`config.mk`:
```
export PLATFORM = asap7
export DESIGN_NAME = seven_seg_scanner
export DESIGN_NICKNAME = d
export VERILOG_FILES = /design/src/rtl/seven_seg_scanner.sv
export SDC_FILE = /design/constraint.sdc
export NUM_CORES = 1
export LEC_CHECK = 0
export ABC_AREA = 0
export BUFFER_PORTS_ARGS = -buffer_cell BUFx4_ASAP7_75t_R
export CAP_MARGIN = 30
export CORE_ASPECT_RATIO = 1.2
export CORE_UTILIZATION = 50
export CORNER = BC
export CTS_BUF_LIST = BUFx16f_ASAP7_75t_R
export DETAILED_ROUTE_END_ITERATION = 10
export PLACE_DENSITY = 0.94
export REMOVE_ABC_BUFFERS = 1
export SYNTH_ARGS = -nofsm -noshare
export SYNTH_HDL_FRONTEND = slang
export SYNTH_SLANG_ARGS = --single-unit
```
`constraint.sdc`:
```
# times in ps, capacitances in fF
create_clock -name clk_in -period 570 [get_ports clk_in]
set_clock_uncertainty 20 [all_clocks]
set_input_delay 114 -clock clk_in [delete_from_list [all_inputs] [get_ports clk_in]]
set_output_delay 114 -clock clk_in [all_outputs]
set_load 10 [all_outputs]
```
`src/rtl/seven_seg_scanner.sv`:
```
// -----------------------------------------------------------------------------
// seven_seg_scanner
//
// Multiplexed seven-segment display driver. A slow square wave from the clock
// divider (generated in the clk_in domain) is sampled as data; each rising edge
// of that wave advances the scan to the next digit. For the digit being shown
// the driver pulls its anode low, drives the hex-decoded segment pattern and
// the decimal point. All outputs are registered on clk_in.
//
// Parameters
//   N_DIGITS   number of multiplexed digits, 1..8
//
// Ports
//   clk_in     in   1             system clock (the only clock)
//   reset      in   1             synchronous reset, active-low
//   scan_clk   in   1             divided scan wave, synchronous to clk_in
//   value      in   4*N_DIGITS    hex nibbles, digit i = value[4i+3:4i]
//   digit_en   in   N_DIGITS      per-digit enable, 0 blanks the digit
//   dp_in      in   N_DIGITS      per-digit decimal point request, active-high
//   anodes     out  N_DIGITS      digit select, active-low, one-cold
//   segments   out  7             {g,f,e,d,c,b,a}, active-low
//   dp         out  1             decimal point, active-low
//   digit_idx  out  IDX_W         index of the digit currently shown
// -----------------------------------------------------------------------------
module seven_seg_scanner #(
  parameter int N_DIGITS = 8,
  localparam int IDX_W = (N_DIGITS > 1) ? $clog2(N_DIGITS) : 1
) (
  input  logic                    clk_in,
  input  logic                    reset,
  input  logic                    scan_clk,
  input  logic [4*N_DIGITS-1:0]   value,
  input  logic [N_DIGITS-1:0]     digit_en,
  input  logic [N_DIGITS-1:0]     dp_in,
  output logic [N_DIGITS-1:0]     anodes,
  output logic [6:0]              segments,
  output logic                    dp,
  output logic [IDX_W-1:0]        digit_idx
);

  localparam logic [IDX_W-1:0] LAST_IDX = IDX_W'(N_DIGITS - 1);

  // Hex to active-low {g,f,e,d,c,b,a} pattern.
  function automatic logic [6:0] hex_to_seg(input logic [3:0] nib);
    logic [6:0] seg;
    case (nib)
      4'h0:    seg = 7'h40;
      4'h1:    seg = 7'h79;
      4'h2:    seg = 7'h24;
      4'h3:    seg = 7'h30;
      4'h4:    seg = 7'h19;
      4'h5:    seg = 7'h12;
      4'h6:    seg = 7'h02;
      4'h7:    seg = 7'h78;
      4'h8:    seg = 7'h00;
      4'h9:    seg = 7'h10;
      4'hA:    seg = 7'h08;
      4'hB:    seg = 7'h03;
      4'hC:    seg = 7'h46;
      4'hD:    seg = 7'h21;
      4'hE:    seg = 7'h06;
      4'hF:    seg = 7'h0E;
      default: seg = 7'h7F;
    endcase
    return seg;
  endfunction

  logic                 scan_prev_q;
  logic                 tick_s;
  logic [IDX_W-1:0]     idx_q;
  logic [IDX_W-1:0]     idx_d;
  logic [3:0]           nibble_s;
  logic [N_DIGITS-1:0]  sel_s;
  logic [N_DIGITS-1:0]  anodes_q;
  logic [N_DIGITS-1:0]  anodes_d;
  logic [6:0]           segments_q;
  logic [6:0]           segments_d;
  logic                 dp_q;
  logic                 dp_d;

  // Rising edge of the sampled scan wave. scan_prev_q resets to 1 so a wave
  // that is already high when reset releases is not mistaken for an edge.
  always_comb begin
    tick_s = scan_clk & ~scan_prev_q;
  end

  // Next digit index: advance on a tick, wrapping after the last digit.
  // With a single digit LAST_IDX is 0, so the index never leaves 0.
  always_comb begin
    idx_d = idx_q;
    if (tick_s) begin
      if (idx_q == LAST_IDX) begin
        idx_d = '0;
      end else begin
        idx_d = idx_q + IDX_W'(1);
      end
    end else begin
      idx_d = idx_q;
    end
  end

  // Output pattern for the digit about to be shown. Computing from idx_d
  // (not idx_q) makes the new digit appear on the same edge as the tick.
  always_comb begin
    nibble_s   = value[4*idx_d +: 4];
    sel_s      = '0;
    sel_s[idx_d] = 1'b1;
    anodes_d   = {N_DIGITS{1'b1}};
    segments_d = 7'h7F;
    dp_d       = 1'b1;
    if (digit_en[idx_d]) begin
      anodes_d   = ~sel_s;
      segments_d = hex_to_seg(nibble_s);
      dp_d       = ~dp_in[idx_d];
    end else begin
      anodes_d   = {N_DIGITS{1'b1}};
      segments_d = 7'h7F;
      dp_d       = 1'b1;
    end
  end

  // State and output registers with synchronous active-low reset.
  always_ff @(posedge clk_in) begin
    if (!reset) begin
      scan_prev_q <= 1'b1;
      idx_q       <= '0;
      anodes_q    <= {N_DIGITS{1'b1}};
      segments_q  <= 7'h7F;
      dp_q        <= 1'b1;
    end else begin
      scan_prev_q <= scan_clk;
      idx_q       <= idx_d;
      anodes_q    <= anodes_d;
      segments_q  <= segments_d;
      dp_q        <= dp_d;
    end
  end

  assign anodes    = anodes_q;
  assign segments  = segments_q;
  assign dp        = dp_q;
  assign digit_idx = idx_q;

endmodule
```
; Yosys cells after proc, flatten, opt, wreduce, memory -nomap -nowiden
; Memories as Yosys holds them, arrays and structs flattened. A register that Yosys moved wholly into a read port is not among the register bits.
; Index checks and enable logic that the tools add are counted.
[totals]
out_inout_bits = 19
reg_bits = 13
input_bits = 51
mem_bits_ro = 112
mem_count = 1
[op_classes]
bitwise_logic = 4
n_eq_ne = 1
shift = 1
mux = 8
order_cmp = 2
n_reduce_logical = 3
addsub = 1
[memory_table]
columns = name, depth, width, read_ports, rd_clocked_by_memory_dff, wr, line
row1 = (no name shown), 16, 7, 1, 1, 0, 46  ; case (nib)
[ops]
columns = operator, count
row1 = indexed part select 32 x 6 -> 4 bit, 1
row2 = inverter 8 bit, 1
row3 = binary-select mux 1 bit (select 3 bit), 2
row4 = 2-to-1 mux 3 bit, 2
row5 = less-than comparator 3 x 4 -> 1 bit (second input constant), 1
row6 = adder 3 x 1 -> 3 bit (second input constant), 1
row7 = demux 1 bit (select 3 bit), 1
row8 = == test 3 bit (second input constant), 1
row9 = >= comparator 3 x 1 -> 1 bit (second input constant), 1
row10 = 2-to-1 mux 1 bit, 3
row11 = inverter 1 bit, 2
row12 = AND reduction 2 bit, 1
row13 = AND 1 bit, 1
row14 = logical AND 1 bit, 1
row15 = zero test 1 bit, 1

; Longest topological paths before layout
; Gate-level depths: netlist (run 1).
[logic_depth]
depth_word = 8
mapped_depth = 11
ltp_nobuf = 8

; Worst setup path after synthesis (run 1)
; Ideal clock, no wire load.
[synth_timing]
path_kind = input-to-reg
from = input scan_clk
to = register segments_q[1] (netlist: segments[1])
setup_slack_ps = 231.1
arrival_time_ps = 303.5
required_time_ps = 534.6
cell_stages = 10
cell_sequence = AND2x2 -> XNOR2x2 -> BUFx6f -> NAND2x1 -> OA211x2 -> OR3x1 -> BUFx6f -> NOR2x1 -> OR2x2 -> AO221x1
[synth_between]
elab_chain_len = 6
[synth_lines]
columns = item, line
row1 = "start, declared", 31  ; input logic scan_clk,
row2 = AND 1 bit (*), 84  ; tick_s = scan_clk & ~scan_prev_q;
row3 = 2-to-1 mux 3 bit (*), 91  ; if (tick_s) begin
row4 = binary-select mux 1 bit (select 3 bit), 111  ; if (digit_en[idx_d]) begin
row5 = 2-to-1 mux 1 bit (implied by the code), 111
row6 = AND reduction 2 bit (no line), --
row7 = zero test 1 bit (no line), --
row8 = "end, declared", 76  ; logic [6:0] segments_q;
; Every way passes the cells marked *; elsewhere a longest branch is shown, timed or not. The select of a mux whose other input is x is not followed.
; A chain may end at the register's enable or synchronous reset.

; Worst setup path in the final report (run 1)
[layout_timing]
from = input scan_clk
to = register segments_q[0] (netlist: segments[0])
; The elaborated chain is that of the path after synthesis.

==> results.sh, run 1 <==
export IMPL_outcome="complete, no violations"
export IMPL_ctsHtreeMaxLevel=1
export IMPL_clockBufferDepth=2
export IMPL_startpoint_type="input pin"
export IMPL_wl_per_cell_um=1.47
export IMPL_placement_rows=26
export IMPL_routabilityCongestion=0.517
export IMPL_worstSkewPairLatency_ps=28
export IMPL_crit_required_ps=574
export IMPL_start_util_pct=51.7
export IMPL_track_usage_pct=7.59
export IMPL_routed_via_density=6.03
export IMPL_numPortBuffers=69
export IMPL_multi_input_area_um2=13.2
export IMPL_hpwl_um=375
export IMPL_powerDensity_nw_per_um2=6720
export IMPL_syn_avg_cell_area_um2=0.114
export IMPL_cts_clk_slew_worst_paths_ps=8
export IMPL_dr_pass1_iters=4
export IMPL_io_pins=70
export IMPL_cts_tree="done"
export IMPL_critPathMaxStageDelay_ps=60
export IMPL_pwr_share_seq_pct=29.8
export IMPL_netlist_top_cells_area="DFFHQNx1, NAND2x1, INVx1"
export IMPL_net_switching_power_uw=59.7
export IMPL_drive_above_1_share_pct=46.2
export IMPL_nets=305
export IMPL_synthDistinctLibCells=32
export IMPL_synth_most_common_cell="NAND2x1"
export IMPL_cts_root_buf="BUFx16f"
export IMPL_finalMaxSlewViolations=0
export IMPL_irDropWorstVdd_mv=3.08
export IMPL_dominantRegCellSynth="DFFHQNx1"
export IMPL_seq_area_frac_synth_pct=26.8
export IMPL_coreArea_um2=42.1
export IMPL_drt_iter0_markers=50
export IMPL_drtAntennaViolNets=0
export IMPL_slew_headroom_pct=60.7
export IMPL_switching_share_pct=29.6
export IMPL_die_area_um2=74.0
export IMPL_fin_crit_sh_pct=64.9
export IMPL_seq_area_um2=5.83
export IMPL_hp_class="flip-flop to flip-flop"
export IMPL_path_common_cell="OR3x1"
export IMPL_die_h_um=9.23
export IMPL_syn_inst=191
export IMPL_synthTopCellsByCount="NAND2x1, INVx1, DFFHQNx1"
export IMPL_cts_resized=0
export IMPL_rsz0062_at_grt="false"
export IMPL_drc=0
export IMPL_tns_ps=0
export IMPL_critical_path_arrival_ps=374
export IMPL_yosysTopAreaCell="DFFHQNx1"
export IMPL_cts_buffers=3
export IMPL_p_clk_share_pct=34.6
export IMPL_worst_path_max_delay_cell="XNOR2x2"
export IMPL_yosys_warnings=1
export IMPL_pre_cts_ws_ps=169
export IMPL_worstSetupPathType="input pin to flip-flop"
export IMPL_critical_path_cell_chain="BUFx4 -> AND2x2 -> XNOR2x2 -> NAND2x1 -> AO33x2 -> OR3x1 -> AND2x4 -> AO21x1 -> OR3x1"
export IMPL_dr_total_vias=1838
export IMPL_cellLeakagePower_uw=0.0214
export IMPL_grt_pass1_vias=1719
export IMPL_grt_pass1_wl_um=731
export IMPL_power_uw=202
export IMPL_endpoint_kind="flip-flop"
export IMPL_synth_top_area_share_pct=26.8
export IMPL_p_int_uw=142
export IMPL_synthArstFlopShare_pct=0
export IMPL_clkSinkCount=20
export IMPL_fin_ws_ps=200
export IMPL_nFillCells=220
export IMPL_post_route_min_period_ps=370
export IMPL_die_w_um=8.02
export IMPL_tightest_slew_ps=126
export IMPL_pwr_share_comb_pct=35.6
export IMPL_wl_um=448
export IMPL_diodes=0
export IMPL_syn_area_um2=21.8
export IMPL_ys_seq_elements=20
export IMPL_postCtsSetupBuffers=0
export IMPL_hold_viol=0
export IMPL_fmax_mhz=2700
export IMPL_setup_viol=0
export IMPL_grt_max_degree=32
export IMPL_crit_buf_inv=1
export IMPL_gr_total_overflow=0
export IMPL_critPathMaxFanout=31
export IMPL_hold_buffers=0
export IMPL_critPathTopFamily="simple AND/OR/NAND/NOR gates"
export IMPL_area_delta_synth_final_pct=38.2
export IMPL_max_cap_violations=0
[through the flow]
step	std cells	utilization [%]	area (um^2)	hold slack [ps]
final	305	71.4	30.1	36.6
after global routing	305	71.4	30.1	38.7
after CTS	305	71.4	30.1	36.7
after detailed placement	301	69.0	29.0	34.2
after global placement	301	69.0	29.0	34.4
after floorplan	180	-	20.5	31.5
[cell families (layout without fill, tap and decap cells)]
kind of cell	Yosys count	after routing	share of synthesized area, %
AO/OA/AOI/OAI	41	41	22.5
AND/OR/NAND/NOR	84	84	36.1
adder cells (fa/ha/maj)	1	1	0.603
XOR/XNOR	2	2	1.54
flip-flops	20	20	26.8
buffers and inverters	43	105	12.5
[placed cells by master, fill, tap and decap left out, drive strengths merged]
cell type   n
BUF        72
NAND2      34
INV        33
DFFHQN     20
AO21       12
OR3        11
OA211      11
AND2       11
AND3        9
OR4         7
AO33        5
AO221       5
NOR2        5
OA21        4
OR2         4
NOR3        2
XNOR2       2
AO211       1
AND4        1
OAI21       1
AOI22       1
MAJ         1
AOI211      1
[state kept, by name, summed over array words and instances, names as in the netlist]
name	cells
segments	7
anodes	8
digit_idx	3
scan_prev_q	1
dp	1
[worst reg2reg max path, delay by kind of cell (launching register included)]
kind                      cells  stage delay, ps
xor gates and xnor gates      1              58
DFF                           1              57
and+or+nand+nor               4             108
buffers and inverters         1              15
AOI/OAI and AO/OA             2              50
[power by group through the flow]
stage | combinational (uW) | sequential (uW) | clock, uW
finish | 71.9 | 60.3 | 69.9
global route | 74.4 | 60.4 | 71.6
floorplan | 49.1 | 61.4 | 0
detailed placement | 71.8 | 61.6 | 0
global placement | 71.3 | 61.5 | 0
CTS | 71.9 | 60.4 | 70.4
[path summary, 6_finish.rpt]
check          startpoint          end  slack, ps  depth (start not counted)
min reg2reg  digit_idx[2]    anodes[7]         37                          1
min          digit_idx[2]    anodes[7]         37                          1
max reg2reg  digit_idx[0]  segments[0]        258                          8
max              scan_clk  segments[0]        200                          9
[routing by layer]
metal	track usage, %	wire length, um	vias to the layer above
M4	5.12	71	24
M3	14.9	203	137
M1	-	-	770
M6	0	0	0
M5	3.27	21	0
M7	0	0	-
M2	14.0	152	907
[area by class of cell]
type / count / area share, %
Inverter: 32 / 4.80
Multi-Input combinational cell: 128 / 43.9
Tap cell: 52 / 5.04
Timing Repair Buffer: 69 / 23.4
Clock inverter: 1 / 0.242
Sequential cell: 20 / 19.4
Clock buffer: 3 / 3.20
(Power assumes the default switching activity.)
==> run 2: changes to the inputs <==
--- a/config.mk
+++ b/config.mk
@@ -5,15 +5,15 @@
 export SDC_FILE = /design/constraint.sdc
 export NUM_CORES = 1
 export LEC_CHECK = 0
-export ABC_AREA = 0
+export ABC_AREA = 1
 export BUFFER_PORTS_ARGS = -buffer_cell BUFx4_ASAP7_75t_R
 export CAP_MARGIN = 30
 export CORE_ASPECT_RATIO = 1.2
-export CORE_UTILIZATION = 50
+export CORE_UTILIZATION = 48
 export CORNER = BC
 export CTS_BUF_LIST = BUFx16f_ASAP7_75t_R
 export DETAILED_ROUTE_END_ITERATION = 10
-export PLACE_DENSITY = 0.94
+export PLACE_DENSITY = 0.9
 export REMOVE_ABC_BUFFERS = 1
 export SYNTH_ARGS = -nofsm -noshare
 export SYNTH_HDL_FRONTEND = slang
==> constraint.sdc (replaced) <==
# times in ps, capacitances in fF
create_clock -name clk_in -period 340 [get_ports clk_in]
set_clock_uncertainty 20 [all_clocks]
set_input_delay 68 -clock clk_in [delete_from_list [all_inputs] [get_ports clk_in]]
set_output_delay 68 -clock clk_in [all_outputs]
set_load 10 [all_outputs]
==> results.sh, run 2 <==
export IMPL_outcome="complete, no violations"
export IMPL_area_delta_synth_final_pct=30.7
export IMPL_syn_avg_cell_area_um2=0.111
export IMPL_gr_total_overflow=0
export IMPL_power_uw=371
export IMPL_dp_cells=408
export IMPL_slew_headroom_pct=73.1
export IMPL_layout_common_cells="BUFx4, INVx1, NAND2x1"
export IMPL_rr_startpoint="scan_prev_q"
export IMPL_drt_iter0_markers=24
export IMPL_die_w_um=9.28
export IMPL_wl_m2_um=172
export IMPL_ctsHtreeMaxLevel=1
export IMPL_syn_area_um2=30.6
export IMPL_startpoint_type="input pin"
export IMPL_finalMaxSlewViolations=0
export IMPL_drc=0
export IMPL_track_usage_pct=7.39
export IMPL_grt_pass1_vias=2428
export IMPL_ys_seq_elements=20
export IMPL_wl_um=563
export IMPL_cellLeakagePower_uw=0.0267
export IMPL_grt_pass1_wl_um=975
export IMPL_setup_viol=0
export IMPL_synth_most_common_cell="INVx1"
export IMPL_critPathMaxFanout=12
export IMPL_synthDistinctLibCells=26
export IMPL_clockBufferDepth=2
export IMPL_rrSetupSlack_ps=54
export IMPL_cts_clk_slew_worst_paths_ps=8
export IMPL_seq_area_frac_synth_pct=19.1
export IMPL_cts_tree="done"
export IMPL_hold_viol=0
export IMPL_routabilityCongestion=0.501
export IMPL_synthArstFlopShare_pct=0
export IMPL_yosys_warnings=1
export IMPL_crit_required_ps=338
export IMPL_hp_class="flip-flop to flip-flop"
export IMPL_startpoint="scan_clk"
export IMPL_synth_top_area_share_pct=19.1
export IMPL_placement_rows=32
export IMPL_cts_buffers=3
export IMPL_postCtsSetupBuffers=0
export IMPL_worst_path_max_delay_cell="XOR2x2"
export IMPL_reg2reg_to="segments[1]"
export IMPL_start_util_pct=48.9
export IMPL_drive_above_1_share_pct=35.1
export IMPL_worstSkewPairLatency_ps=28
export IMPL_largest_reg_flops=8
export IMPL_post_route_min_period_ps=289
export IMPL_diodes=0
export IMPL_coreArea_um2=62.5
export IMPL_irDropWorstVdd_mv=4.34
export IMPL_final_common_cell="BUFx4"
export IMPL_tns_ps=0
export IMPL_hold_buffers=0
export IMPL_p_int_uw=241
export IMPL_p_clk_share_pct=31.8
export IMPL_wl_per_cell_um=1.37
export IMPL_critPathCapture="segments[1]"
export IMPL_hpwl_um=497
export IMPL_die_area_um2=99.7
export IMPL_pwr_share_comb_pct=41.5
export IMPL_numPortBuffers=69
export IMPL_netlist_top_cells_area="DFFHQNx1, AOI21x1, NAND2x1"
export IMPL_instances_no_fill=412
export IMPL_clkSinkCount=20
export IMPL_rsz0062_at_grt="false"
export IMPL_tightest_slew_ps=86.0
export IMPL_synthTopCellsByCount="INVx1, NAND2x1, AOI21x1, OAI21x1, DFFHQNx1"
export IMPL_switching_share_pct=35.1
export IMPL_critical_path_arrival_ps=287
export IMPL_net_switching_power_uw=130
export IMPL_powerDensity_nw_per_um2=9300
export IMPL_nets=400
export IMPL_dr_pass1_iters=2
export IMPL_dr_total_vias=2337
export IMPL_cts_root_buf="BUFx16f"
export IMPL_rr_worst_depth=11
export IMPL_fin_crit_sh_pct=85.0
export IMPL_drtAntennaViolNets=0
export IMPL_fin_ws_ps=50.9
export IMPL_die_h_um=10.7
export IMPL_grt_max_degree=21
export IMPL_critPathMaxStageDelay_ps=44
export IMPL_pwr_share_seq_pct=26.7
export IMPL_worstSetupPathType="input pin to flip-flop"
export IMPL_cts_resized=0
export IMPL_io_pins=70
export IMPL_wl_m3_um=291
export IMPL_fmax_mhz=3460
export IMPL_routed_via_density=5.67
export IMPL_critical_path_cell_chain="BUFx4 -> NAND2x2 -> NOR2x2 -> XOR2x2 -> BUFx3 -> AOI21x1 -> OAI21x1 -> NAND2x1 -> NOR2x1 -> NOR2x1 -> NAND2x1 -> NAND2x2"
export IMPL_route_m4_wl_um=61
export IMPL_endpoint_kind="flip-flop"
export IMPL_pre_cts_ws_ps=19.3
export IMPL_max_cap_violations=0
export IMPL_syn_inst=276
export IMPL_dominantRegCellSynth="DFFHQNx1"
export IMPL_yosysTopAreaCell="DFFHQNx1"
==> run 2: changes by cell type after synthesis, moves of 13 or more <==
cell,change
AOI21x1,+37
INVx1,+25
NAND2x1,+13
NOR2x1,+15
OAI21x1,+25
==> run 2: worst max-delay path: cells and delay by family <==
kind,cells,cell delay (ps)
buffers and inverters,2,46
and+or+nand+nor,7,103
xor gates and xnor gates,1,44
AOI/OAI and AO/OA,2,20
==> run 2: cells by family after synthesis <==
kind of cell,share of synthesized area (%)
compound gates,28.7
simple gates,36.2
xor+xnor,2.10
flops,19.1
buf+inv,13.9
==> run 2: layout make-up <==
cell class | instances | area [um^2]
fill | 328 | 22.6
multi-input combinational | 186 | 20.5
timing repair buffer | 79 | 7.98
sequential | 20 | 5.83
inverter | 59 | 2.77
tap | 64 | 1.87
clock buffer | 3 | 0.962
clock inverter | 1 | 0.0729
==> run 2: stage by stage <==
step	hold WS [ps]	util, %	area [um^2]
2_1_floorplan	33.5	-	29.1
3_3_place_gp	34.9	62.2	38.9
3_5_place_dp	35.3	62.2	38.9
4_1_cts	36.5	63.9	39.9
5_1_grt	38.1	63.9	39.9
6_report	36.7	63.9	39.9
==> run 2: power groups by stage <==
stage | Clock (uW) | Sequential (uW) | Combinational (uW)
after floorplan | 0 | 101 | 113
after global placement | 0 | 101 | 153
after detailed placement | 0 | 101 | 155
after CTS | 119 | 99.2 | 155
after global routing | 121 | 99.3 | 161
final | 118 | 99.2 | 154
==> run 2: worst min-delay path by stage <==
stage	from	to	slack, ps	cells past startpoint
floorplan	digit_idx[2]	anodes[6]	34	1
global placement	digit_idx[2]	anodes[6]	35	1
detailed placement	digit_idx[2]	anodes[7]	35	1
CTS	digit_idx[2]	anodes[7]	37	1
global route	reset	digit_idx[2]	38	2
finish	digit_idx[2]	anodes[7]	37	1
==> run 2: layer usage <==
layer / GRT usage [%] / part of all wire, % / vias to the layer above
M1: - / - / 1003
M2: 13.6 / 31 / 1166
M3: 16.4 / 52 / 129
M4: 2.77 / 11 / 39
M5: 3.01 / 6.7 / 0
M6: 0 / 0 / 0
M7: 0 / 0 / -
==> run 3: changes to the inputs <==
--- a/config.mk
+++ b/config.mk
@@ -13,7 +13,8 @@
 export CORNER = BC
 export CTS_BUF_LIST = BUFx16f_ASAP7_75t_R
 export DETAILED_ROUTE_END_ITERATION = 10
-export PLACE_DENSITY = 0.9
+export HOLD_SLACK_MARGIN = 8.0
+export PLACE_DENSITY = 0.87
 export REMOVE_ABC_BUFFERS = 1
 export SYNTH_ARGS = -nofsm -noshare
 export SYNTH_HDL_FRONTEND = slang
==> results.sh, run 3 (synthesis gave the netlist of run 2 again) <==
export IMPL_die_w_um=9.28
export IMPL_critical_path_arrival_ps=290
export IMPL_hold_viol=0
export IMPL_dp_cells=410
export IMPL_max_cap_violations=0
export IMPL_cts_clk_slew_worst_paths_ps=8
export IMPL_utilization_pct=64.2
export IMPL_grt_max_degree=21
export IMPL_drive_above_1_share_pct=35.4
export IMPL_wl_um=585
export IMPL_postCtsSetupBuffers=0
export IMPL_rsz0062_at_grt="false"
export IMPL_fmax_mhz=3430
export IMPL_drc=0
export IMPL_hold_depth=2
export IMPL_diodes=0
export IMPL_crit_required_ps=338
export IMPL_layout_common_cells="BUFx4, INVx1, NAND2x1"
export IMPL_wl_per_cell_um=1.41
export IMPL_worstSkewPairLatency_ps=29
export IMPL_nets=402
export IMPL_clockBufferDepth=2
export IMPL_outcome="complete, no violations"
export IMPL_dr_total_vias=2342
export IMPL_hpwl_um=516
export IMPL_endpoint_kind="flip-flop"
export IMPL_grt_pass1_vias=2404
export IMPL_routed_via_density=5.66
export IMPL_hp_class="input pin to flip-flop"
export IMPL_tightest_slew_ps=80.4
export IMPL_worstSetupPathType="input pin to flip-flop"
export IMPL_die_h_um=10.7
export IMPL_io_pins=70
export IMPL_slew_headroom_pct=74.9
export IMPL_post_route_min_period_ps=291
export IMPL_cellLeakagePower_uw=0.0269
export IMPL_die_area_um2=99.7
export IMPL_placement_rows=32
export IMPL_tns_ps=0
export IMPL_area_delta_synth_final_pct=31.3
export IMPL_cts_buffers=3
export IMPL_largest_reg_flops=8
export IMPL_rr_startpoint="scan_prev_q"
export IMPL_critPathTopFamily="simple AND/OR/NAND/NOR gates"
export IMPL_reg2reg_to="segments[1]"
export IMPL_start_util_pct=48.9
export IMPL_holdCritStartpoint="reset"
export IMPL_fin_hold_ws_ps=38.6
export IMPL_finalMaxSlewViolations=0
export IMPL_drt_iter0_markers=38
export IMPL_irDropWorstVdd_mv=3.46
export IMPL_cts_tree="done"
export IMPL_coreArea_um2=62.5
export IMPL_powerDensity_nw_per_um2=9320
export IMPL_track_usage_pct=7.62
export IMPL_rr_worst_depth=11
export IMPL_numPortBuffers=69
export IMPL_setup_viol=0
export IMPL_clkSinkCount=20
export IMPL_ctsHtreeMaxLevel=1
export IMPL_worst_path_max_delay_cell="XOR2x2"
export IMPL_critPathMaxFanout=12
export IMPL_instances_no_fill=414
export IMPL_critPathMaxStageDelay_ps=44
export IMPL_routabilityCongestion=0.518
export IMPL_power_uw=374
export IMPL_dr_pass1_iters=2
export IMPL_cts_root_buf="BUFx16f"
export IMPL_gr_total_overflow=0
export IMPL_startpoint_type="input pin"
export IMPL_crit_buf_inv=2
export IMPL_hold_end="digit_idx[2]"
export IMPL_cts_resized=0
export IMPL_final_common_cell="BUFx4"
export IMPL_fin_crit_sh_pct=85.6
export IMPL_hold_buffers=0
export IMPL_drtAntennaViolNets=0
export IMPL_grt_pass1_wl_um=997
export IMPL_critical_path_cell_chain="BUFx4 -> NAND2x2 -> NOR2x2 -> XOR2x2 -> BUFx3 -> AOI21x1 -> OAI21x1 -> NAND2x1 -> NOR2x1 -> NOR2x1 -> NAND2x1 -> NAND2x2"
export IMPL_rrSetupSlack_ps=53
-- run 3: routing by layer --
metal	wire, um	track usage [%]	vias to the layer above
M7	0	0	-
M6	0	0	0
M5	33	2.53	0
M4	43	2.36	42
M3	318	17.7	116
M2	190	14.0	1177
M1	-	-	1007
-- run 3: final cells by class --
class,count,area [um^2]
clock buffer,3,0.962
clock inverter,1,0.0729
fill,325,22.4
inverter,59,2.77
multi-input combinational,186,20.5
sequential,20,5.83
tap,64,1.87
timing repair buffer,81,8.15
-- run 3: metrics by stage --
step	setup WS, ps	cell area [um^2]
after floorplan	12.3	29.1
after global placement	22.1	39.1
after detailed placement	16.8	39.1
after CTS	49.5	40.1
after global routing	41.8	40.1
final	48.8	40.1
-- run 3: how the worst max path moves through the flow --
stage	cells after the start	slack, ps	from	end
global placement	12	22	scan_clk	segments[1]
finish	12	49	scan_clk	segments[1]
CTS	12	49	scan_clk	segments[1]
detailed placement	12	17	scan_clk	segments[1]
global route	12	42	scan_clk	segments[5]
floorplan	11	12	scan_clk	segments[3]
-- run 3: where the power goes --
part / switching, uW / leakage (uW) / internal [uW]
Sequential: 2.26 / 0.00270 / 96.9
Combinational: 93.2 / 0.0232 / 62.8
Clock: 36.7 / 0.00103 / 82.0
Total: 132 / 0.0269 / 242
-- run 3: worst register-to-register path, delay by kind of cell (launching register included) --
family	cells	stage delay, ps
compound gates	2	20
flops	1	48
buf+inv	1	29
simple gates	7	116
xor+xnor	1	44
